This run uses the ASAP7 PDK with modified .lib files. The gates' delay, capacitance and power values were changed, so the results differ from those of the original ASAP7. The other PDK files (.lef, .gds, wire RC) are unchanged.

<file path="src/rtl/pwm_multi_driver.sv">
// Multi-channel PWM generator sharing one edge/center-aligned counter.
// Mode, period and duty are double-buffered and applied only at a period boundary.
module pwm_multi_driver #(
  parameter int WIDTH    = 12,
  parameter int CHANNELS = 4
) (
  input  logic                      clk_i,
  input  logic                      rst_i,
  input  logic                      en_i,
  input  logic                      mode_i,
  input  logic [WIDTH-1:0]          period_i,
  input  logic [CHANNELS*WIDTH-1:0] duty_i,
  input  logic                      load_i,
  output logic [CHANNELS-1:0]       pwm_out_o,
  output logic                      period_end_o,
  output logic                      pending_o
);

  localparam logic [WIDTH-1:0] ONE  = WIDTH'(1);
  localparam logic [WIDTH-1:0] ZERO = '0;

  logic [WIDTH-1:0]          cnt_q, cnt_d;
  logic                      dir_down_q, dir_down_d;
  logic [WIDTH-1:0]          act_p_q, act_p_d;
  logic                      act_mode_q, act_mode_d;
  logic [CHANNELS*WIDTH-1:0] act_duty_q, act_duty_d;
  logic [WIDTH-1:0]          pend_p_q, pend_p_d;
  logic                      pend_mode_q, pend_mode_d;
  logic [CHANNELS*WIDTH-1:0] pend_duty_q, pend_duty_d;
  logic                      pending_q, pending_d;
  logic [CHANNELS-1:0]       pwm_q, pwm_d;
  logic                      pe_q, pe_d;
  logic                      term;
  logic                      apply;

  always_comb begin
    cnt_d       = cnt_q;
    dir_down_d  = dir_down_q;
    act_p_d     = act_p_q;
    act_mode_d  = act_mode_q;
    act_duty_d  = act_duty_q;
    pend_p_d    = pend_p_q;
    pend_mode_d = pend_mode_q;
    pend_duty_d = pend_duty_q;
    pwm_d       = '0;

    // Terminal cycle: last count before the counter returns to 0.
    if (act_mode_q) begin
      term = (act_p_q == ZERO) || ((act_p_q == ONE) && (cnt_q == ONE)) ||
             (dir_down_q && (cnt_q == ONE));
    end else begin
      term = (cnt_q == act_p_q);
    end

    if (!en_i || term) begin
      cnt_d      = ZERO;
      dir_down_d = 1'b0;
    end else if (!act_mode_q) begin
      cnt_d = cnt_q + ONE;
    end else if (dir_down_q) begin
      cnt_d = cnt_q - ONE;
    end else if (cnt_q == act_p_q) begin
      dir_down_d = 1'b1;
      cnt_d      = cnt_q - ONE;
    end else begin
      cnt_d = cnt_q + ONE;
    end

    for (int i = 0; i < CHANNELS; i++) begin
      pwm_d[i] = en_i && (cnt_q < act_duty_q[i*WIDTH +: WIDTH]);
    end
    pe_d = en_i && term;

    // Idle (EN low) counts as a boundary so a held block still takes new values.
    apply = pending_q && (term || !en_i);
    if (apply) begin
      act_p_d    = pend_p_q;
      act_mode_d = pend_mode_q;
      act_duty_d = pend_duty_q;
    end
    if (load_i) begin
      pend_p_d    = period_i;
      pend_mode_d = mode_i;
      pend_duty_d = duty_i;
    end
    pending_d = load_i || (pending_q && !apply);
  end

  always_ff @(posedge clk_i) begin
    if (rst_i) begin
      cnt_q       <= ZERO;
      dir_down_q  <= 1'b0;
      act_p_q     <= '1;
      act_mode_q  <= 1'b0;
      act_duty_q  <= '0;
      pend_p_q    <= ZERO;
      pend_mode_q <= 1'b0;
      pend_duty_q <= '0;
      pending_q   <= 1'b0;
      pwm_q       <= '0;
      pe_q        <= 1'b0;
    end else begin
      cnt_q       <= cnt_d;
      dir_down_q  <= dir_down_d;
      act_p_q     <= act_p_d;
      act_mode_q  <= act_mode_d;
      act_duty_q  <= act_duty_d;
      pend_p_q    <= pend_p_d;
      pend_mode_q <= pend_mode_d;
      pend_duty_q <= pend_duty_d;
      pending_q   <= pending_d;
      pwm_q       <= pwm_d;
      pe_q        <= pe_d;
    end
  end

  assign pwm_out_o    = pwm_q;
  assign period_end_o = pe_q;
  assign pending_o    = pending_q;

endmodule

</file>
<file path="config.mk">
export PLATFORM = asap7
export DESIGN_NAME = pwm_multi_driver
export DESIGN_NICKNAME = d
export VERILOG_FILES = /design/src/rtl/pwm_multi_driver.sv
export SDC_FILE = /design/constraint.sdc
export NUM_CORES = 1
export LEC_CHECK = 0
export BC_NLDM_LIB_FILES = /design/modified/asap7sc7p5t_AO_RVT_FF_nldm_211120.lib /design/modified/asap7sc7p5t_INVBUF_RVT_FF_nldm_220122.lib /design/modified/asap7sc7p5t_OA_RVT_FF_nldm_211120.lib /design/modified/asap7sc7p5t_SIMPLE_RVT_FF_nldm_211120.lib /design/modified/asap7sc7p5t_SEQ_RVT_FF_nldm_220123.lib
export BUFFER_PORTS_ARGS = -buffer_cell BUFx2_ASAP7_75t_R
export CORE_ASPECT_RATIO = 1.25
export CORE_MARGIN = 1.5
export CORE_UTILIZATION = 60
export CORNER = BC
export CTS_BUF_LIST = BUFx16f_ASAP7_75t_R
export CTS_CLUSTER_DIAMETER = 8
export DETAILED_ROUTE_END_ITERATION = 8
export HOLD_SLACK_MARGIN = 12.0
export PLACE_DENSITY = 0.82
export SLEW_MARGIN = 20
export SYNTH_ARGS = -nofsm -noshare
export SYNTH_HDL_FRONTEND = slang
export SYNTH_SLANG_ARGS = --single-unit
</file>
<file path="constraint.sdc">
# times in ps, capacitances in fF
create_clock -name clk_i -period 1170 [get_ports clk_i]
set_input_delay 117 -clock clk_i [delete_from_list [all_inputs] [get_ports clk_i]]
set_output_delay 117 -clock clk_i [all_outputs]
set_load 0.5 [all_outputs]
</file>
<file path="asap7_excerpts/config.mk">
# Some lines of asap7/config.mk
# A value set with ?= is a default, which the design's own settings replace.
export DONT_USE_CELLS          = *x1p*_ASAP7* *xp*_ASAP7*
export DONT_USE_CELLS          += SDF* ICG*
export PLACE_DENSITY ?= 0.60
export MIN_ROUTING_LAYER       ?= M2
export MIN_CLK_ROUTING_LAYER   ?= M4
export MAX_ROUTING_LAYER       ?= M7
</file>
<file path="asap7_excerpts/tech.lef">
# Some lines of asap7/lef/asap7_tech_1x_201209.lef
LAYER M2
  TYPE ROUTING ;
  DIRECTION HORIZONTAL ;
  WIDTH 0.018 ;
  PITCH 0.045 0.036 ;
END M2
LAYER M3
  TYPE ROUTING ;
  DIRECTION VERTICAL ;
  PITCH 0.036 ;
  WIDTH 0.018 ;
END M3
LAYER M4
  TYPE ROUTING ;
  DIRECTION HORIZONTAL ;
  PITCH 0.048 ;
  WIDTH 0.024 ;
END M4
LAYER M5
  TYPE ROUTING ;
  DIRECTION VERTICAL ;
  PITCH 0.048 ;
  WIDTH 0.024 ;
END M5
LAYER M6
  TYPE ROUTING ;
  DIRECTION HORIZONTAL ;
  PITCH 0.064 ;
  WIDTH 0.032 ;
END M6
LAYER M7
  TYPE ROUTING ;
  DIRECTION VERTICAL ;
  PITCH 0.064 ;
  WIDTH 0.032 ;
  TYPE ROUTING ;
  DIRECTION VERTICAL ;
END M7
# Some lines of asap7/lef/asap7sc7p5t_28_R_1x_220121a.lef
SITE asap7sc7p5t
  CLASS CORE ;
  SIZE 0.054 BY 0.270 ;
END asap7sc7p5t
</file>
<file path="asap7_excerpts/setRC.tcl">
# Some lines of asap7/setRC.tcl
# kohm/um and fF/um, for estimates until the routed wires are extracted.
set_layer_rc -layer M2 -resistance 4.62311E-02 -capacitance 1.84542E-01
set_layer_rc -layer M3 -resistance 3.63251E-02 -capacitance 1.53955E-01
set_layer_rc -layer M4 -resistance 2.03083E-02 -capacitance 1.89434E-01
set_layer_rc -layer M5 -resistance 1.93005E-02 -capacitance 1.71593E-01
set_layer_rc -layer M6 -resistance 1.18619E-02 -capacitance 1.76146E-01
set_layer_rc -layer M7 -resistance 1.25311E-02 -capacitance 1.47030E-01
set_wire_rc -signal -resistance 3.23151E-02 -capacitance 1.73323E-01
set_wire_rc -clock -resistance 5.13971E-02 -capacitance 1.44549E-01
</file>
<file path="asap7_excerpts/modified/cells.lib">
/* modified .lib (not the original values) */
/* Excerpt of the modified library that the flow read. It holds, for a selection of cell families,
   the type with the most instances after synthesis of run 1. Some cells of the worst setup path
   after synthesis of run 1 are included. Delay tables are given for some arcs of that path, cut to
   the rows and columns near its slews and loads. Further tables are examples, with their first few
   index points only. All files have the units and conditions of the first. Other cells, attributes
   and tables are omitted. */
/* /design/modified/asap7sc7p5t_AO_RVT_FF_nldm_211120.lib (modified) */
library (asap7sc7p5t_AO_RVT_FF_nldm_211120) {
  delay_model : table_lookup;
  capacitive_load_unit (1,ff);
  leakage_power_unit : "1pW";
  time_unit : "1ps";
  voltage_unit : "1V";
  nom_voltage : 0.77;
  lu_table_template (delay_template_7x7_x1) {
    variable_1 : input_net_transition;
    variable_2 : total_output_net_capacitance;
  }
  cell (AO22x1_ASAP7_75t_R) {
    area : 0.13122;
    leakage_power () {
      value : 34.5012;
    }
    pin (Y) {
      direction : output;
      function : "(A1 * A2) + (B1 * B2)";
      max_capacitance : 46.08;
    }
    pin (A1) {
      direction : input;
      capacitance : 0.464936;
      rise_capacitance : 0.464936;
      fall_capacitance : 0.464673;
    }
    pin (A2) {
      direction : input;
      capacitance : 0.505224;
      rise_capacitance : 0.499022;
      fall_capacitance : 0.505224;
    }
    pin (B1) {
      direction : input;
      capacitance : 0.492224;
      rise_capacitance : 0.492224;
      fall_capacitance : 0.486409;
    }
    pin (B2) {
      direction : input;
      capacitance : 0.522064;
      rise_capacitance : 0.522064;
      fall_capacitance : 0.521418;
    }
  }
  cell (AOI21x1_ASAP7_75t_R) {
    area : 0.11664;
    pin (Y) {
      direction : output;
      function : "(!A1 * !B) + (!A2 * !B)";
      max_capacitance : 23.04;
      timing () {
        related_pin : "A2";
        timing_sense : negative_unate;
        timing_type : combinational;
        cell_rise (delay_template_7x7_x1) {
          index_1 ("10, 20, 40");
          index_2 ("0.36, 0.72, 1.44");
          values ( \
            "13.978, 15.7958, 19.193", \
            "16.9109, 19.0521, 22.9772", \
            "21.1561, 23.7364, 28.4915" \
          );
        }
      }
    }
    pin (A1) {
      direction : input;
      capacitance : 1.38856;
      rise_capacitance : 1.37007;
      fall_capacitance : 1.38856;
    }
    pin (A2) {
      direction : input;
      capacitance : 1.22054;
      rise_capacitance : 1.2195;
      fall_capacitance : 1.22054;
    }
    pin (B) {
      direction : input;
      capacitance : 1.39061;
      rise_capacitance : 1.39061;
      fall_capacitance : 1.38783;
    }
  }
}
/* /design/modified/asap7sc7p5t_INVBUF_RVT_FF_nldm_220122.lib (modified) */
library (asap7sc7p5t_INVBUF_RVT_FF_nldm_211120) {
  lu_table_template (delay_template_7x7_x1) {
    variable_1 : input_net_transition;
    variable_2 : total_output_net_capacitance;
  }
  cell (BUFx2_ASAP7_75t_R) {
    area : 0.0729;
    leakage_power () {
      value : 42.6195;
    }
    pin (Y) {
      direction : output;
      function : "A";
      max_capacitance : 92.16;
    }
    pin (A) {
      direction : input;
      capacitance : 0.594353;
      rise_capacitance : 0.594353;
      fall_capacitance : 0.594007;
    }
  }
  cell (BUFx6f_ASAP7_75t_R) {
    area : 0.1458;
    pin (Y) {
      direction : output;
      function : "A";
      max_capacitance : 184.32;
      timing () {
        related_pin : "A";
        timing_sense : positive_unate;
        timing_type : combinational;
        cell_fall (delay_template_7x7_x1) {
          index_1 ("10, 20, 40");
          index_2 ("2.88, 5.76");
          values ( \
            "15.7708, 17.6812", \
            "19.3999, 21.3399", \
            "24.6085, 26.6562" \
          );
        }
      }
    }
    pin (A) {
      direction : input;
      capacitance : 1.37315;
      rise_capacitance : 1.37315;
      fall_capacitance : 1.36951;
    }
  }
  cell (INVx1_ASAP7_75t_R) {
    area : 0.04374;
    leakage_power () {
      value : 30.3331;
    }
    pin (Y) {
      direction : output;
      function : "!A";
      max_capacitance : 46.08;
      timing () {
        related_pin : "A";
        timing_sense : negative_unate;
        timing_type : combinational;
        cell_rise (delay_template_7x7_x1) {
          index_1 ("5, 10, 20");
          index_2 ("0.72, 1.44, 2.88");
          values ( \
            "6.12619, 8.45559, 13.0169", \
            "7.86955, 10.4392, 14.98", \
            "10.3367, 13.75, 19.1284" \
          );
        }
      }
    }
    pin (A) {
      direction : input;
      capacitance : 0.704227;
      rise_capacitance : 0.704188;
      fall_capacitance : 0.704227;
    }
  }
}
/* /design/modified/asap7sc7p5t_OA_RVT_FF_nldm_211120.lib (modified) */
library (asap7sc7p5t_OA_RVT_FF_nldm_211120) {
  lu_table_template (delay_template_7x7_x1) {
    variable_1 : input_net_transition;
    variable_2 : total_output_net_capacitance;
  }
  power_lut_template (power_template_7x7_x1) {
    variable_1 : input_transition_time;
    variable_2 : total_output_net_capacitance;
  }
  cell (OA211x2_ASAP7_75t_R) {
    area : 0.11664;
    leakage_power () {
      value : 96.6856;
    }
    pin (Y) {
      direction : output;
      function : "(A1 * B * C) + (A2 * B * C)";
      max_capacitance : 92.16;
      internal_power () {
        related_pin : "C";
        when : "(!A1 * A2 * B)";
        rise_power (power_template_7x7_x1) {
          index_1 ("5, 10");
          index_2 ("1.44, 2.88, 5.76");
          values ( \
            "0.239452, 0.245712, 0.255347", \
            "0.237232, 0.24328, 0.252997" \
          );
        }
      }
    }
    pin (A1) {
      direction : input;
      capacitance : 0.584459;
      rise_capacitance : 0.57957;
      fall_capacitance : 0.584459;
    }
    pin (A2) {
      direction : input;
      capacitance : 0.616053;
      rise_capacitance : 0.615672;
      fall_capacitance : 0.616053;
    }
    pin (B) {
      direction : input;
      capacitance : 0.471978;
      rise_capacitance : 0.471978;
      fall_capacitance : 0.464714;
    }
    pin (C) {
      direction : input;
      capacitance : 0.483042;
      rise_capacitance : 0.483042;
      fall_capacitance : 0.474273;
    }
  }
  cell (OA31x2_ASAP7_75t_R) {
    area : 0.2187;
    pin (Y) {
      direction : output;
      function : "(A1 * B1) + (A2 * B1) + (A3 * B1)";
      max_capacitance : 92.16;
      timing () {
        related_pin : "A2";
        timing_sense : positive_unate;
        timing_type : combinational;
        cell_fall (delay_template_7x7_x1) {
          index_1 ("20, 40");
          index_2 ("2.88, 5.76, 11.52");
          values ( \
            "36.7781, 43.5383, 55.287", \
            "42.0547, 49.0617, 61.0364" \
          );
        }
      }
    }
    pin (A1) {
      direction : input;
      capacitance : 1.05501;
      rise_capacitance : 1.03543;
      fall_capacitance : 1.05501;
    }
    pin (A2) {
      direction : input;
      capacitance : 1.05966;
      rise_capacitance : 1.04247;
      fall_capacitance : 1.05966;
    }
    pin (A3) {
      direction : input;
      capacitance : 1.25139;
      rise_capacitance : 1.25139;
      fall_capacitance : 1.24967;
    }
    pin (B1) {
      direction : input;
      capacitance : 0.600657;
      rise_capacitance : 0.600657;
      fall_capacitance : 0.592531;
    }
  }
}
/* /design/modified/asap7sc7p5t_SIMPLE_RVT_FF_nldm_211120.lib (modified) */
library (asap7sc7p5t_SIMPLE_RVT_FF_nldm_250407) {
  lu_table_template (delay_template_7x7) {
    variable_1 : input_net_transition;
    variable_2 : total_output_net_capacitance;
  }
  power_lut_template (power_template_7x7) {
    variable_1 : input_transition_time;
    variable_2 : total_output_net_capacitance;
  }
  cell (AND3x1_ASAP7_75t_R) {
    area : 0.08748;
    cell_leakage_power : 41.9135;
    leakage_power () {
      value : 41.9135;
    }
    pin (Y) {
      direction : output;
      function : "(A * B * C)";
      max_capacitance : 46.08;
      timing () {
        related_pin : "A";
        timing_sense : positive_unate;
        timing_type : combinational;
        cell_rise (delay_template_7x7) {
          index_1 ("5, 10, 20");
          index_2 ("0.72, 1.44");
          values ( \
            "24.2119, 28.147", \
            "26.1422, 30.0553", \
            "29.9684, 33.9021" \
          );
        }
      }
    }
    pin (A) {
      direction : input;
      capacitance : 0.744787;
      rise_capacitance : 0.743761;
      fall_capacitance : 0.744787;
    }
    pin (B) {
      direction : input;
      capacitance : 0.69819;
      rise_capacitance : 0.69819;
      fall_capacitance : 0.685455;
    }
    pin (C) {
      direction : input;
      capacitance : 0.735775;
      rise_capacitance : 0.735775;
      fall_capacitance : 0.722165;
    }
  }
  cell (MAJx2_ASAP7_75t_R) {
    area : 0.13122;
    cell_leakage_power : 62.22;
    leakage_power () {
      value : 62.22;
    }
    pin (Y) {
      direction : output;
      function : "(A * B) + (A * C) + (B * C)";
      max_capacitance : 92.16;
      timing () {
        related_pin : "A";
        timing_sense : positive_unate;
        timing_type : combinational;
        cell_rise (delay_template_7x7) {
          index_1 ("5, 10, 20");
          index_2 ("1.44, 2.88");
          values ( \
            "29.4726, 34.0324", \
            "32.0341, 36.5869", \
            "37.1012, 41.6404" \
          );
        }
      }
    }
    pin (A) {
      direction : input;
      capacitance : 0.759102;
      rise_capacitance : 0.759102;
      fall_capacitance : 0.75875;
    }
    pin (B) {
      direction : input;
      capacitance : 1.4383;
      rise_capacitance : 1.4256;
      fall_capacitance : 1.4383;
    }
    pin (C) {
      direction : input;
      capacitance : 1.23862;
      rise_capacitance : 1.23569;
      fall_capacitance : 1.23862;
    }
  }
  cell (NAND2x1_ASAP7_75t_R) {
    area : 0.08748;
    cell_leakage_power : 65.7205;
    leakage_power () {
      value : 65.7205;
    }
    pin (Y) {
      direction : output;
      function : "(!A) + (!B)";
      max_capacitance : 46.08;
      timing () {
        related_pin : "A";
        timing_sense : negative_unate;
        timing_type : combinational;
        cell_rise (delay_template_7x7) {
          index_1 ("5, 10, 20");
          index_2 ("0.72, 1.44");
          values ( \
            "14.7344, 18.5387", \
            "17.8486, 21.6756", \
            "23.3592, 27.9127" \
          );
        }
      }
      internal_power () {
        related_pin : "B";
        rise_power (power_template_7x7) {
          index_1 ("5, 10, 20");
          index_2 ("0.72, 1.44, 2.88");
          values ( \
            "0.271942, 0.29732, 0.320541", \
            "0.248027, 0.270045, 0.295656", \
            "0.239572, 0.252744, 0.270416" \
          );
        }
      }
    }
    pin (A) {
      direction : input;
      capacitance : 1.34872;
      rise_capacitance : 1.34872;
      fall_capacitance : 1.30664;
    }
    pin (B) {
      direction : input;
      capacitance : 1.35069;
      rise_capacitance : 1.34868;
      fall_capacitance : 1.35069;
    }
  }
  cell (NOR2x1_ASAP7_75t_R) {
    area : 0.08748;
    cell_leakage_power : 39.9094;
    leakage_power () {
      value : 39.9094;
    }
    pin (Y) {
      direction : output;
      function : "(!A * !B)";
      max_capacitance : 46.08;
      timing () {
        related_pin : "A";
        timing_sense : negative_unate;
        timing_type : combinational;
        cell_rise (delay_template_7x7) {
          index_1 ("5, 10, 20");
          index_2 ("0.72, 1.44");
          values ( \
            "8.64918, 11.0573", \
            "10.2028, 12.6877", \
            "12.2043, 15.167" \
          );
        }
      }
    }
    pin (A) {
      direction : input;
      capacitance : 1.41627;
      rise_capacitance : 1.36858;
      fall_capacitance : 1.41627;
    }
    pin (B) {
      direction : input;
      capacitance : 1.43545;
      rise_capacitance : 1.43545;
      fall_capacitance : 1.4329;
    }
  }
  cell (OR2x2_ASAP7_75t_R) {
    area : 0.08748;
    pin (Y) {
      direction : output;
      function : "(A) + (B)";
      max_capacitance : 92.16;
      timing () {
        related_pin : "B";
        timing_sense : positive_unate;
        timing_type : combinational;
        cell_fall (delay_template_7x7) {
          index_1 ("10, 20, 40, 80");
          index_2 ("1.44, 2.88");
          values ( \
            "34.1913, 38.9229", \
            "40.0377, 44.7428", \
            "48.9367, 53.8134", \
            "61.2217, 66.3436" \
          );
        }
      }
    }
    pin (A) {
      direction : input;
      capacitance : 0.591343;
      rise_capacitance : 0.578356;
      fall_capacitance : 0.591343;
    }
    pin (B) {
      direction : input;
      capacitance : 0.589203;
      rise_capacitance : 0.589203;
      fall_capacitance : 0.588615;
    }
  }
  cell (OR3x1_ASAP7_75t_R) {
    area : 0.08748;
    cell_leakage_power : 37.1314;
    leakage_power () {
      value : 37.1314;
    }
    pin (Y) {
      direction : output;
      function : "(A) + (B) + (C)";
      max_capacitance : 46.08;
    }
    pin (A) {
      direction : input;
      capacitance : 0.673306;
      rise_capacitance : 0.673306;
      fall_capacitance : 0.672041;
    }
    pin (B) {
      direction : input;
      capacitance : 0.631583;
      rise_capacitance : 0.619504;
      fall_capacitance : 0.631583;
    }
    pin (C) {
      direction : input;
      capacitance : 0.665656;
      rise_capacitance : 0.652158;
      fall_capacitance : 0.665656;
    }
  }
  cell (XOR2x2_ASAP7_75t_R) {
    area : 0.16038;
    cell_leakage_power : 111.981;
    leakage_power () {
      value : 111.981;
    }
    pin (Y) {
      direction : output;
      function : "(A * !B) + (!A * B)";
      max_capacitance : 92.16;
      timing () {
        related_pin : "B";
        timing_sense : non_unate;
        timing_type : combinational;
        cell_fall (delay_template_7x7) {
          index_1 ("5, 10, 20");
          index_2 ("1.44, 2.88");
          values ( \
            "21.0206, 23.9068", \
            "22.3595, 25.2441", \
            "24.9682, 27.8505" \
          );
        }
      }
    }
    pin (A) {
      direction : input;
      capacitance : 1.11533;
      rise_capacitance : 1.02897;
      fall_capacitance : 1.11533;
    }
    pin (B) {
      direction : input;
      capacitance : 1.21155;
      rise_capacitance : 1.21155;
      fall_capacitance : 1.20422;
    }
  }
}
/* /design/modified/asap7sc7p5t_SEQ_RVT_FF_nldm_220123.lib (modified) */
library (asap7sc7p5t_SEQ_RVT_FF_nldm_220123) {
  lu_table_template (delay_template_7x7) {
    variable_1 : input_net_transition;
    variable_2 : total_output_net_capacitance;
  }
  power_lut_template (passive_power_template_7x1) {
    variable_1 : input_transition_time;
  }
  cell (DFFHQNx1_ASAP7_75t_R) {
    area : 0.2916;
    leakage_power () {
      value : 69.3211;
    }
    pin (QN) {
      direction : output;
      function : "IQN";
      max_capacitance : 46.08;
      timing () {
        related_pin : "CLK";
        timing_sense : non_unate;
        timing_type : rising_edge;
        cell_rise (delay_template_7x7) {
          index_1 ("5, 10");
          index_2 ("0.72, 1.44, 2.88");
          values ( \
            "44.894, 49.3246, 56.5688", \
            "46.986, 51.3637, 58.616" \
          );
        }
      }
    }
    pin (CLK) {
      direction : input;
      capacitance : 0.652512;
      rise_capacitance : 0.646811;
      fall_capacitance : 0.652512;
      internal_power () {
        when : "(!D * !QN)";
        fall_power (passive_power_template_7x1) {
          index_1 ("5, 10, 20");
          values ( \
            "1.10221, 1.09331, 1.08539" \
          );
        }
      }
    }
    pin (D) {
      direction : input;
      capacitance : 0.776687;
      rise_capacitance : 0.776687;
      fall_capacitance : 0.77407;
    }
    ff (IQN,IQNN) {
      clocked_on : "CLK";
      next_state : "!D";
    }
  }
}
</file>
(results with the modified .lib)
=== Cells and area after synthesis of run 1, for the excerpt's cell types ===
{| class="wikitable"
|+ Cells by type
! cell !! count !! total area (um^2)
|-
| DFFHQNx1 || 141 || 41.116
|-
| NAND2x1 || 126 || 11.022
|-
| OA211x2 || 123 || 14.347
|-
| INVx1 || 69 || 3.018
|-
| BUFx2 || 45 || 3.280
|-
| AND3x1 || 36 || 3.149
|-
| NOR2x1 || 19 || 1.662
|-
| XOR2x2 || 14 || 2.245
|-
| OR3x1 || 14 || 1.225
|-
| AO22x1 || 13 || 1.706
|-
| AOI21x1 || 4 || 0.467
|-
| OR2x2 || 4 || 0.350
|-
| MAJx2 || 3 || 0.394
|-
| BUFx6f || 2 || 0.292
|-
| OA31x2 || 1 || 0.219
|-
| types not in the excerpt (21) || 102 || 11.547
|-
| all cells || 716 || 96.038
|}

=== Cell delays on the worst setup path before layout of run 1 ===
No wires, ideal clock.

* Kind: register to register
* Launch clock arrival: 0.0 ps

{| class="wikitable"
|+ Arc by arc
! cell !! pins !! edge in and out !! slew at the input (ps) !! load (fF) !! arc delay (ps) !! output arrival (ps)
|-
| DFFHQNx1 || CLK->QN || rise->rise || 0.0 || 1.12 || 45.3 || 45.3
|-
| BUFx4f || A->Y || rise->rise || 20.3 || 8.88 || 24.9 || 70.2
|-
| XOR2x2 || B->Y || rise->fall || 19.6 || 0.65 || 23.3 || 93.5
|-
| OR4x1 || D->Y || fall->fall || 7.9 || 1.69 || 57.2 || 150.7
|-
| OA31x2 || A2->Y || fall->fall || 28.8 || 5.25 || 44.7 || 195.4
|-
| OR2x2 || B->Y || fall->fall || 30.9 || 1.37 || 44.7 || 240.1
|-
| BUFx6f || A->Y || fall->fall || 16.4 || 5.74 || 20.0 || 260.1
|-
| OR4x1 || C->Y || fall->fall || 10.0 || 1.94 || 58.7 || 318.8
|-
| AOI21x1 || A2->Y || fall->rise || 32.3 || 0.70 || 21.8 || 340.6
|-
| OA21x2 || A2->Y || rise->rise || 25.9 || 0.78 || 31.2 || 371.8
|}

* Arrival: 371.8 ps
* Required time: 1150.1 ps
* Setup slack: 778.3 ps

(results with the modified .lib)
==> impl_metrics.yaml, run 1 <==
job:
  max-cap-violations: 0
clocking:
  cts_tree: "done"
  clkTransAtPathRegs_ps: 12
  clockRootBuffer: "BUFx16f"
  htreeDepth: 4
  cts_setup_buffers: 0
  cts_buffers: 17
  clockBufferDepth: 2
  cts_hold_buf: 0
  clock_latency_ps: 58
  clock_sinks: 141
  cts_resized: 0
global_routing:
  overflow: 0
  grt_usage_pct: 8.45
  grt_max_degree: 73
  first_global_vias: 6074
  grt_first_pass_wirelength_um: 2770
worst_setup_path:
  worstSetupPathType: "reg2reg"
  slowest_delay_ps: 105
  cp_num_buf_inv: 1
  crit_chain: "AND5x1 -> AND2x2 -> OA211x2 -> AOI21x1 -> AOI221x1 -> BUFx3 -> NAND2x1 -> OA211x2"
  path_common_cell: "OA211x2"
  end_kind: "register"
  reg2reg_slack_ps: 639
  path_max_fanout: 52
  path_delay_family: "compound AO/OA/AOI/OAI gates"
  arrival_ps: 569
  required_ps: 1208
  cp-start-kind: "register"
  slowest_stage: "DFFHQNx1"
synth:
  ys_types: 36
  ys_seq_area_share_pct: 42.8
  synth.avg_cell_area_um2: 0.134
  ys_warn_count: 1
  synthAdderAreaFrac_pct: 0.410
  synthXorXnorAreaFrac_pct: 3.01
  synthesis.area_um2: 96.0
  ys_ff_latch: 141
  syn-num-nets: 781
  synth_comb_area_leader: "compound AO/OA/AOI/OAI gates"
  synth.area.top_cells: "DFFHQNx1 43%, OA211x2 15%, NAND2x1 11%"
  synthSimpleGateAreaFrac_pct: 22.0
  syn_inst: 716
  synth_compound_area_share_pct: 23.6
  netlist.top_cell.by_area: "DFFHQNx1"
  synth_top_area_share_pct: 42.8
detailed_routing:
  antenna_left: 0
  remaining_drc_errors: 0
  drtIter0Drc: 239
  via_per_inst: 7.55
  finalWirelength_um: 1730
  routedWlPerCell_um: 2.00
  via_count: 6523
  dr.pass1.iters: 4
floorplanning:
  fp.coreArea_um2: 155
  die-height_um: 17.1
  num_rows: 51
  die_area_um2: 245
  start_util_pct: 61.8
  pin_count: 71
  die_x_um: 14.3
sta:
  maxSlewViolCount: 0
  worst_pin_slew_ps: 206
  hold_violations: 0
  setup_violations: 0
  maxSlewHeadroom_pct: 35.6
  tns_ps: 0
  fmax_mhz: 1880
  rsz0062_at_grt: "false"
  fin_crit_sh_pct: 45.4
  layout_min_cycle_time_ps: 531
  fin_worst_skew_ps: 7.35
final_layout:
  antennaDiodeCount: 0
  area_growth_pct: 10.8
  layout.cells.non_filler: 864
  multi_input_comb_area_um2: 47.1
  fin_nets: 814
  drive_above_1_share_pct: 39.1
  seqCellArea_um2: 41.1
  fillCellCount: 785
worst_hold_path:
  min_path_type: "reg2reg"
pwr:
  ir_drop_mv: 3.56
  power_mw: 0.732
  p_per_area_mw_per_mm2: 6880
  p_leak_nw: 45.3
placed_design:
  io_buffers: 70
  place_congestion: 0.547
  dpl.cell_count: 832
  dp_hpwl_um: 1230
run_status:
  status: "completed"
logic make-up after synthesis:
logic type,count (synthesis)
AND/OR/NAND/NOR,236
XOR/XNOR,18
adder cells (fa/ha/maj),3
AO/OA/AOI/OAI,189
flip-flops,141
buffers and inverters,129
final cells by class:
cell class / count / share of cell area (%)
clock buffers: 17 / 5.13
clock inverters: 15 / 1.11
inverters: 69 / 2.88
multi-input cells: 446 / 44.3
flip-flops and latches: 141 / 38.7
well taps: 102 / 2.80
repair buffers: 74 / 5.13
registers in the layout, summed over array words and instances, names as in the netlist:
name	flops
period_end_o	1
pend_p_q	12
act_duty_q	48
dir_down_q	1
pending_o	1
pwm_out_o	4
cnt_q	12
act_mode_q	1
pend_duty_q	48
act_p_q	12
pend_mode_q	1
power breakdown:
group | switching, mW | internal (mW)
registers | 0.0114 | 0.299
clock network | 0.0974 | 0.251
logic | 0.0281 | 0.0448
final timing paths:
check / start / endpoint / cells past startpoint
worst min register to register: pend_p_q[8] / act_p_q[8] / 2
worst max register to register: cnt_q[5] / act_duty_q[46] / 8
worst max-delay path: cnt_q[5] / act_duty_q[46] / 8
worst min-delay path: pend_p_q[8] / act_p_q[8] / 2
synthesized netlist by cell type, drive strengths merged:
cell type  number
AO22           13
NOR2           19
XOR2           14
OA221           1
DFFHQN        141
AO21           10
AO221           1
AO222           3
AO32            2
OR3            14
AOI221          1
OR2             4
BUF            60
AND4            9
AND5            3
AND3           36
OR4             4
NAND2         126
OA22            3
INV            69
OR5             3
OA31            1
OA211         123
OA222           3
NOR3            2
OA21           16
AND2           16
OAI21           1
AOI22           7
XNOR2           4
MAJ             3
AOI21           4
placed cells by master, fill, tap and decap left out, drive strengths merged, types with 4 or more instances in the layout:
cell type / n
DFFHQN: 141
NAND2: 126
OA211: 123
BUF: 91
INV: 84
AND3: 36
NOR2: 19
AND2: 16
OA21: 16
OR3: 14
XOR2: 14
AO22: 13
AO21: 10
AND4: 9
AOI22: 7
OR2: 4
AOI21: 4
OR4: 4
XNOR2: 4
tightest hold or removal path: cells and delay by family, from the launching register on:
kind,cells,cell delay [ps]
flip-flops,1,51
AND/OR/NAND/NOR,2,42
through the flow:
step	util (%)	hold slack [ps]	setup WS [ps]	cell area, µm²
6_report	68.4	75.2	639	106
5_1_grt	68.4	77.6	636	106
4_1_cts	68.4	75.5	664	106
3_5_place_dp	64.2	76.3	663	99.7
3_3_place_gp	64.2	75.1	673	99.7
2_1_floorplan	-	71.1	778	96.0
layer usage:
metal	share of wire, %	GRT usage [%]	routed length, µm	vias to the layer above
M7	0	0	0	-
M6	0	0	0	0
M5	4.7	3.14	81	0
M4	8.3	2.97	143	85
M3	53	18.2	912	374
M2	34	16.6	594	3505
M1	-	-	-	2559
Power figures use the tool's default switching activity.
==> run 2, diff against run 1 <==
clock period = 490 ps   (was 1170 ps; I/O delays follow)
(results with the modified .lib)
==> run 2 against run 1 <==
Critical path depth is the same. Worst setup slack worse by 620 ps. Combinational power is 140% higher. First-iteration DRC count down 13%. Total power rose by 140%. Worst hold slack worse by 54 ps. Cell count increased by 1.9%. Routed wire length increased by 4.6%. Register-to-register slack worse by 620 ps.
==> impl_metrics.yaml, run 2 (synthesis results as in run 1) <==
worst_setup_path:
  arrival_ps: 509
  path_common_cell: "OA211x2"
  required_ps: 531
  reg2reg_slack_ps: 22
  endpoint: "act_duty_q[47]"
  cp-startpoint: "cnt_q[6]"
  slowest_stage: "DFFHQNx1"
  cp-start-kind: "register"
  slowest_delay_ps: 62
  path_max_fanout: 82
  end_kind: "register"
  r2r_cells: 8
  r2r-end: "act_duty_q[47]"
  crit_chain: "AND5x1 -> AND2x2 -> OA211x2 -> AOI21x1 -> AOI221x1 -> BUFx24 -> NAND2x1 -> OA211x2"
  worstSetupPathType: "reg2reg"
  r2r-start: "cnt_q[6]"
sta:
  fin_crit_sh_pct: 95.6
  layout_min_cycle_time_ps: 468
  tns_ps: 0
  rsz0062_at_grt: "false"
  hold_violations: 0
  worst_pin_slew_ps: 171
  fin_worst_skew_ps: 11.4
  setup_violations: 0
  maxSlewHeadroom_pct: 46.4
  maxSlewViolCount: 0
  fmax_mhz: 2140
detailed_routing:
  via_per_inst: 7.42
  finalWirelength_um: 1810
  dr.pass1.iters: 6
  via_count: 6530
  antenna_left: 0
  routedWlPerCell_um: 2.06
  drtIter0Drc: 207
  remaining_drc_errors: 0
clocking:
  htreeDepth: 4
  clockRootBuffer: "BUFx16f"
  cts_setup_buffers: 0
  cts_tree: "done"
  cts_resized: 0
  clock_sinks: 141
  clock_latency_ps: 61
  cts_hold_buf: 0
  clockBufferDepth: 2
  clkTransAtPathRegs_ps: 12
  cts_buffers: 17
placed_design:
  io_buffers: 70
  place_congestion: 0.537
  placed_cell_area_um2: 102
  dp_hpwl_um: 1280
global_routing:
  first_global_vias: 6213
  grt_max_degree: 137
  grt_usage_pct: 9.03
  grt_first_pass_wirelength_um: 2910
  overflow: 0
final_layout:
  fin_nets: 830
  layout_common_cells: "141 x DFFHQNx1, 126 x NAND2x1, 123 x OA211x2"
  antennaDiodeCount: 0
  drive_above_1_share_pct: 40.4
  largestRegisters: "act_duty_q x48, pend_duty_q x48"
  layout_commonest_cell: "DFFHQNx1"
  postLayoutCellArea_um2: 108
  area_growth_pct: 12.7
floorplanning:
  die_x_um: 14.3
  die-height_um: 17.1
  die_area_um2: 245
  pin_count: 71
  fp.coreArea_um2: 155
  num_rows: 51
  start_util_pct: 61.8
pwr:
  p_leak_nw: 46.6
  p_per_area_mw_per_mm2: 16200
  ir_drop_mv: 9.55
run_status:
  status: "completed"
job:
  max-cap-violations: 0
worst_hold_path:
  min_path_type: "in2reg"
-- run 2: power by group --
group / internal (mW) / switching [mW]
clock network: 0.601 / 0.235
registers: 0.714 / 0.0256
logic: 0.108 / 0.0697
total: 1.42 / 0.331
-- run 2: layout make-up --
cell class	instances	area, µm²
Tap cell	102	2.97
Clock buffer	17	5.45
Clock inverter	15	1.18
Sequential cell	141	41.1
Multi-Input combinational cell	446	47.1
Inverter	69	3.06
Fill cell	737	47.2
Timing Repair Buffer	90	7.32
-- run 2: worst min path at each step --
stage	start	endpoint	cells after the start
CTS	duty_i[7]	pend_duty_q[7]	2
finish	period_i[5]	pend_p_q[5]	2
floorplan	load_i	pending_o	1
detailed placement	dir_down_q	dir_down_q	2
global placement	dir_down_q	dir_down_q	2
global route	period_i[4]	pend_p_q[4]	2
-- run 2: layer usage --
layer | vias up | share of wire (%) | GRT usage [%] | routed length, µm
M1 | 2591 | - | - | -
M2 | 3513 | 33 | 17.2 | 605
M5 | 0 | 4.2 | 3.42 | 77
M4 | 78 | 8.1 | 3.23 | 147
M7 | - | 0 | 0 | 0
M3 | 348 | 54 | 19.9 | 982
M6 | 0 | 0 | 0 | 0
-- run 2: through the flow --
stage               worst slack [ps]  power [mW]  utilization [%]  instances  hold slack (ps)
floorplan                       98.3       0.904                -        716             59.3
global placement                71.4       0.931             65.4        848             74.0
detailed placement              67.5       0.935             65.4        848             74.3
CTS                             62.1        1.75             69.7        880             18.8
global route                    29.0        1.78             69.7        880             16.4
finish                          21.7        1.75             69.7        880             20.8
-- run 2: critical path: cells and delay by family (launching register included) --
family	cells	cell delay [ps]
DFF	1	62
and+or+nand+nor	3	124
AOI/OAI and AO/OA	4	172
buffers and inverters	1	50
==> run 3, diff against run 2 <==
==> constraint.sdc (replaced) <==
# times in ps, capacitances in fF
create_clock -name clk_i -period 490 [get_ports clk_i]
set_input_delay 98 -clock clk_i [delete_from_list [all_inputs] [get_ports clk_i]]
set_output_delay 98 -clock clk_i [all_outputs]
set_load 0.5 [all_outputs]
(results with the modified .lib)
==> run 3 against run 2 <==
Fmax increased by 10%. Cell area about the same. Largest cell class unchanged. Largest power group unchanged. Clock skew increased by 3.2 ps. Flip-flop and latch count unchanged. Utilization about the same. Register-to-register slack improved by 44 ps. Via count increased by 0.11%. Critical endpoint is now act_duty_q[25]. Clock-buffer cell count unchanged. Critical path type unchanged. Clock power about the same.
==> impl_metrics.yaml, run 3 (synthesis results as in run 1) <==
run_status:
  status: "completed"
worst_setup_path:
  path_max_fanout: 37
  cp-start-kind: "register"
  crit_chain: "AND5x1 -> AND2x2 -> OA211x2 -> AOI21x1 -> AOI221x1 -> BUFx3 -> BUFx6f -> NAND2x1 -> OA211x2"
  required_ps: 525
  slowest_delay_ps: 61
  r2r-start: "cnt_q[9]"
  path_common_cell: "OA211x2"
  slowest_stage: "DFFHQNx1"
  worstSetupPathType: "reg2reg"
  cp_num_buf_inv: 2
  end_kind: "register"
  cp-startpoint: "cnt_q[9]"
  path_delay_family: "compound AO/OA/AOI/OAI gates"
  arrival_ps: 460
placed_design:
  dp_hpwl_um: 1280
  place_congestion: 0.554
  io_buffers: 70
  placed_cell_area_um2: 102
  dp_worst_setup_slack_ps: 77.4
final_layout:
  layout_commonest_cell: "DFFHQNx1"
  largestRegisters: "act_duty_q x48, pend_duty_q x48"
  drive_above_1_share_pct: 40.7
  postLayoutCellArea_um2: 108
  multi_input_comb_area_um2: 47.1
  utilization_pct: 69.7
  fillCellCount: 735
  fin_nets: 834
  seqCellArea_um2: 41.1
  antennaDiodeCount: 0
  area_growth_pct: 12.8
  layout_common_cells: "141 x DFFHQNx1, 126 x NAND2x1, 123 x OA211x2"
global_routing:
  grt_max_degree: 137
  first_global_vias: 6317
  grt_first_pass_wirelength_um: 2900
  grt_usage_pct: 8.95
  overflow: 0
pwr:
  p_leak_nw: 46.6
  p_comb_share_pct: 10.0
  p_clk_share_pct: 47.9
  intPower_mw: 1.42
  ir_drop_mv: 11.1
  p_sw_mw: 0.330
  sequentialPowerShare_pct: 42.1
  sw_frac_of_total_pct: 18.8
  p_per_area_mw_per_mm2: 16200
detailed_routing:
  routedWlPerCell_um: 2.04
  dr.pass1.iters: 4
  wl_m4_um: 155
  via_per_inst: 7.39
  drtIter0Drc: 255
  via_count: 6537
  routed-wl-m3_um: 973
  antenna_left: 0
  wirelength_m2_um: 593
  remaining_drc_errors: 0
  finalWirelength_um: 1800
sta:
  fin_ws_ps: 65.3
  fin_crit_sh_pct: 86.7
  tns_ps: 0
  worst_pin_slew_ps: 158
  hold_violations: 0
  fin_worst_skew_ps: 14.5
  fmax_mhz: 2350
  maxSlewHeadroom_pct: 50.7
  rsz0062_at_grt: "false"
  whs_ps: 64.0
  setup_violations: 0
  layout_min_cycle_time_ps: 425
  maxSlewViolCount: 0
clocking:
  cts_setup_buffers: 0
  clkTransAtPathRegs_ps: 14
  cts_resized: 0
  clock_sinks: 141
  cts_tree: "done"
  clock_latency_ps: 63
  cts_hold_buf: 0
  clockBufferDepth: 2
  cts_buffers: 17
  clockRootBuffer: "BUFx16f"
  htreeDepth: 4
floorplanning:
  pin_count: 71
  fp.coreArea_um2: 155
  die-height_um: 17.1
  start_util_pct: 61.8
  num_rows: 51
  die_x_um: 14.3
  die_area_um2: 245
worst_hold_path:
  hold_start: "duty_i[39]"
  min_path_type: "in2reg"
job:
  max-cap-violations: 0
==> run 3: changes by cell type in the layout (fill, tap and decap cells not counted), sizes merged <==
cell / change
BUF: +4
==> run 3: final cells by class <==
cell class                 instances  area share (%)
tap                              102            2.75
sequential                       141            38.0
timing repair buffer              94            6.81
inverter                          69            2.83
multi-input combinational        446            43.5
clock buffer                      17            5.04
clock inverter                    15            1.09
==> run 3: per-layer routing <==
metal	up-vias	track usage, %	share of wire [%]
M5	2	3.37	4.2
M2	3516	17.4	33
M7	-	0	0
M3	352	19.5	54
M4	68	2.93	8.6
M6	0	0	0
M1	2599	-	-
==> run 3: through the flow <==
step,power (mW),instances
after floorplan,0.904,716
final,1.76,884
after CTS,1.75,884
after detailed placement,0.933,852
after global placement,0.930,852
after global routing,1.78,884
==> run 3: worst paths after layout <==
kind | end | slack [ps] | cells after the start
setup / recovery | act_duty_q[25] | 65 | 9
hold / removal | pend_duty_q[39] | 64 | 2
setup reg to reg | act_duty_q[25] | 65 | 9
hold reg to reg | act_p_q[2] | 73 | 2
==> run 3: power groups by stage <==
| stage | clock (mW) | combinational (mW) | sequential (mW) |
|---|---|---|---|
| after floorplan | 0 | 0.149 | 0.755 |
| after global placement | 0 | 0.172 | 0.758 |
| after detailed placement | 0 | 0.174 | 0.759 |
| after CTS | 0.838 | 0.175 | 0.740 |
| after global routing | 0.856 | 0.182 | 0.740 |
| final | 0.840 | 0.176 | 0.739 |
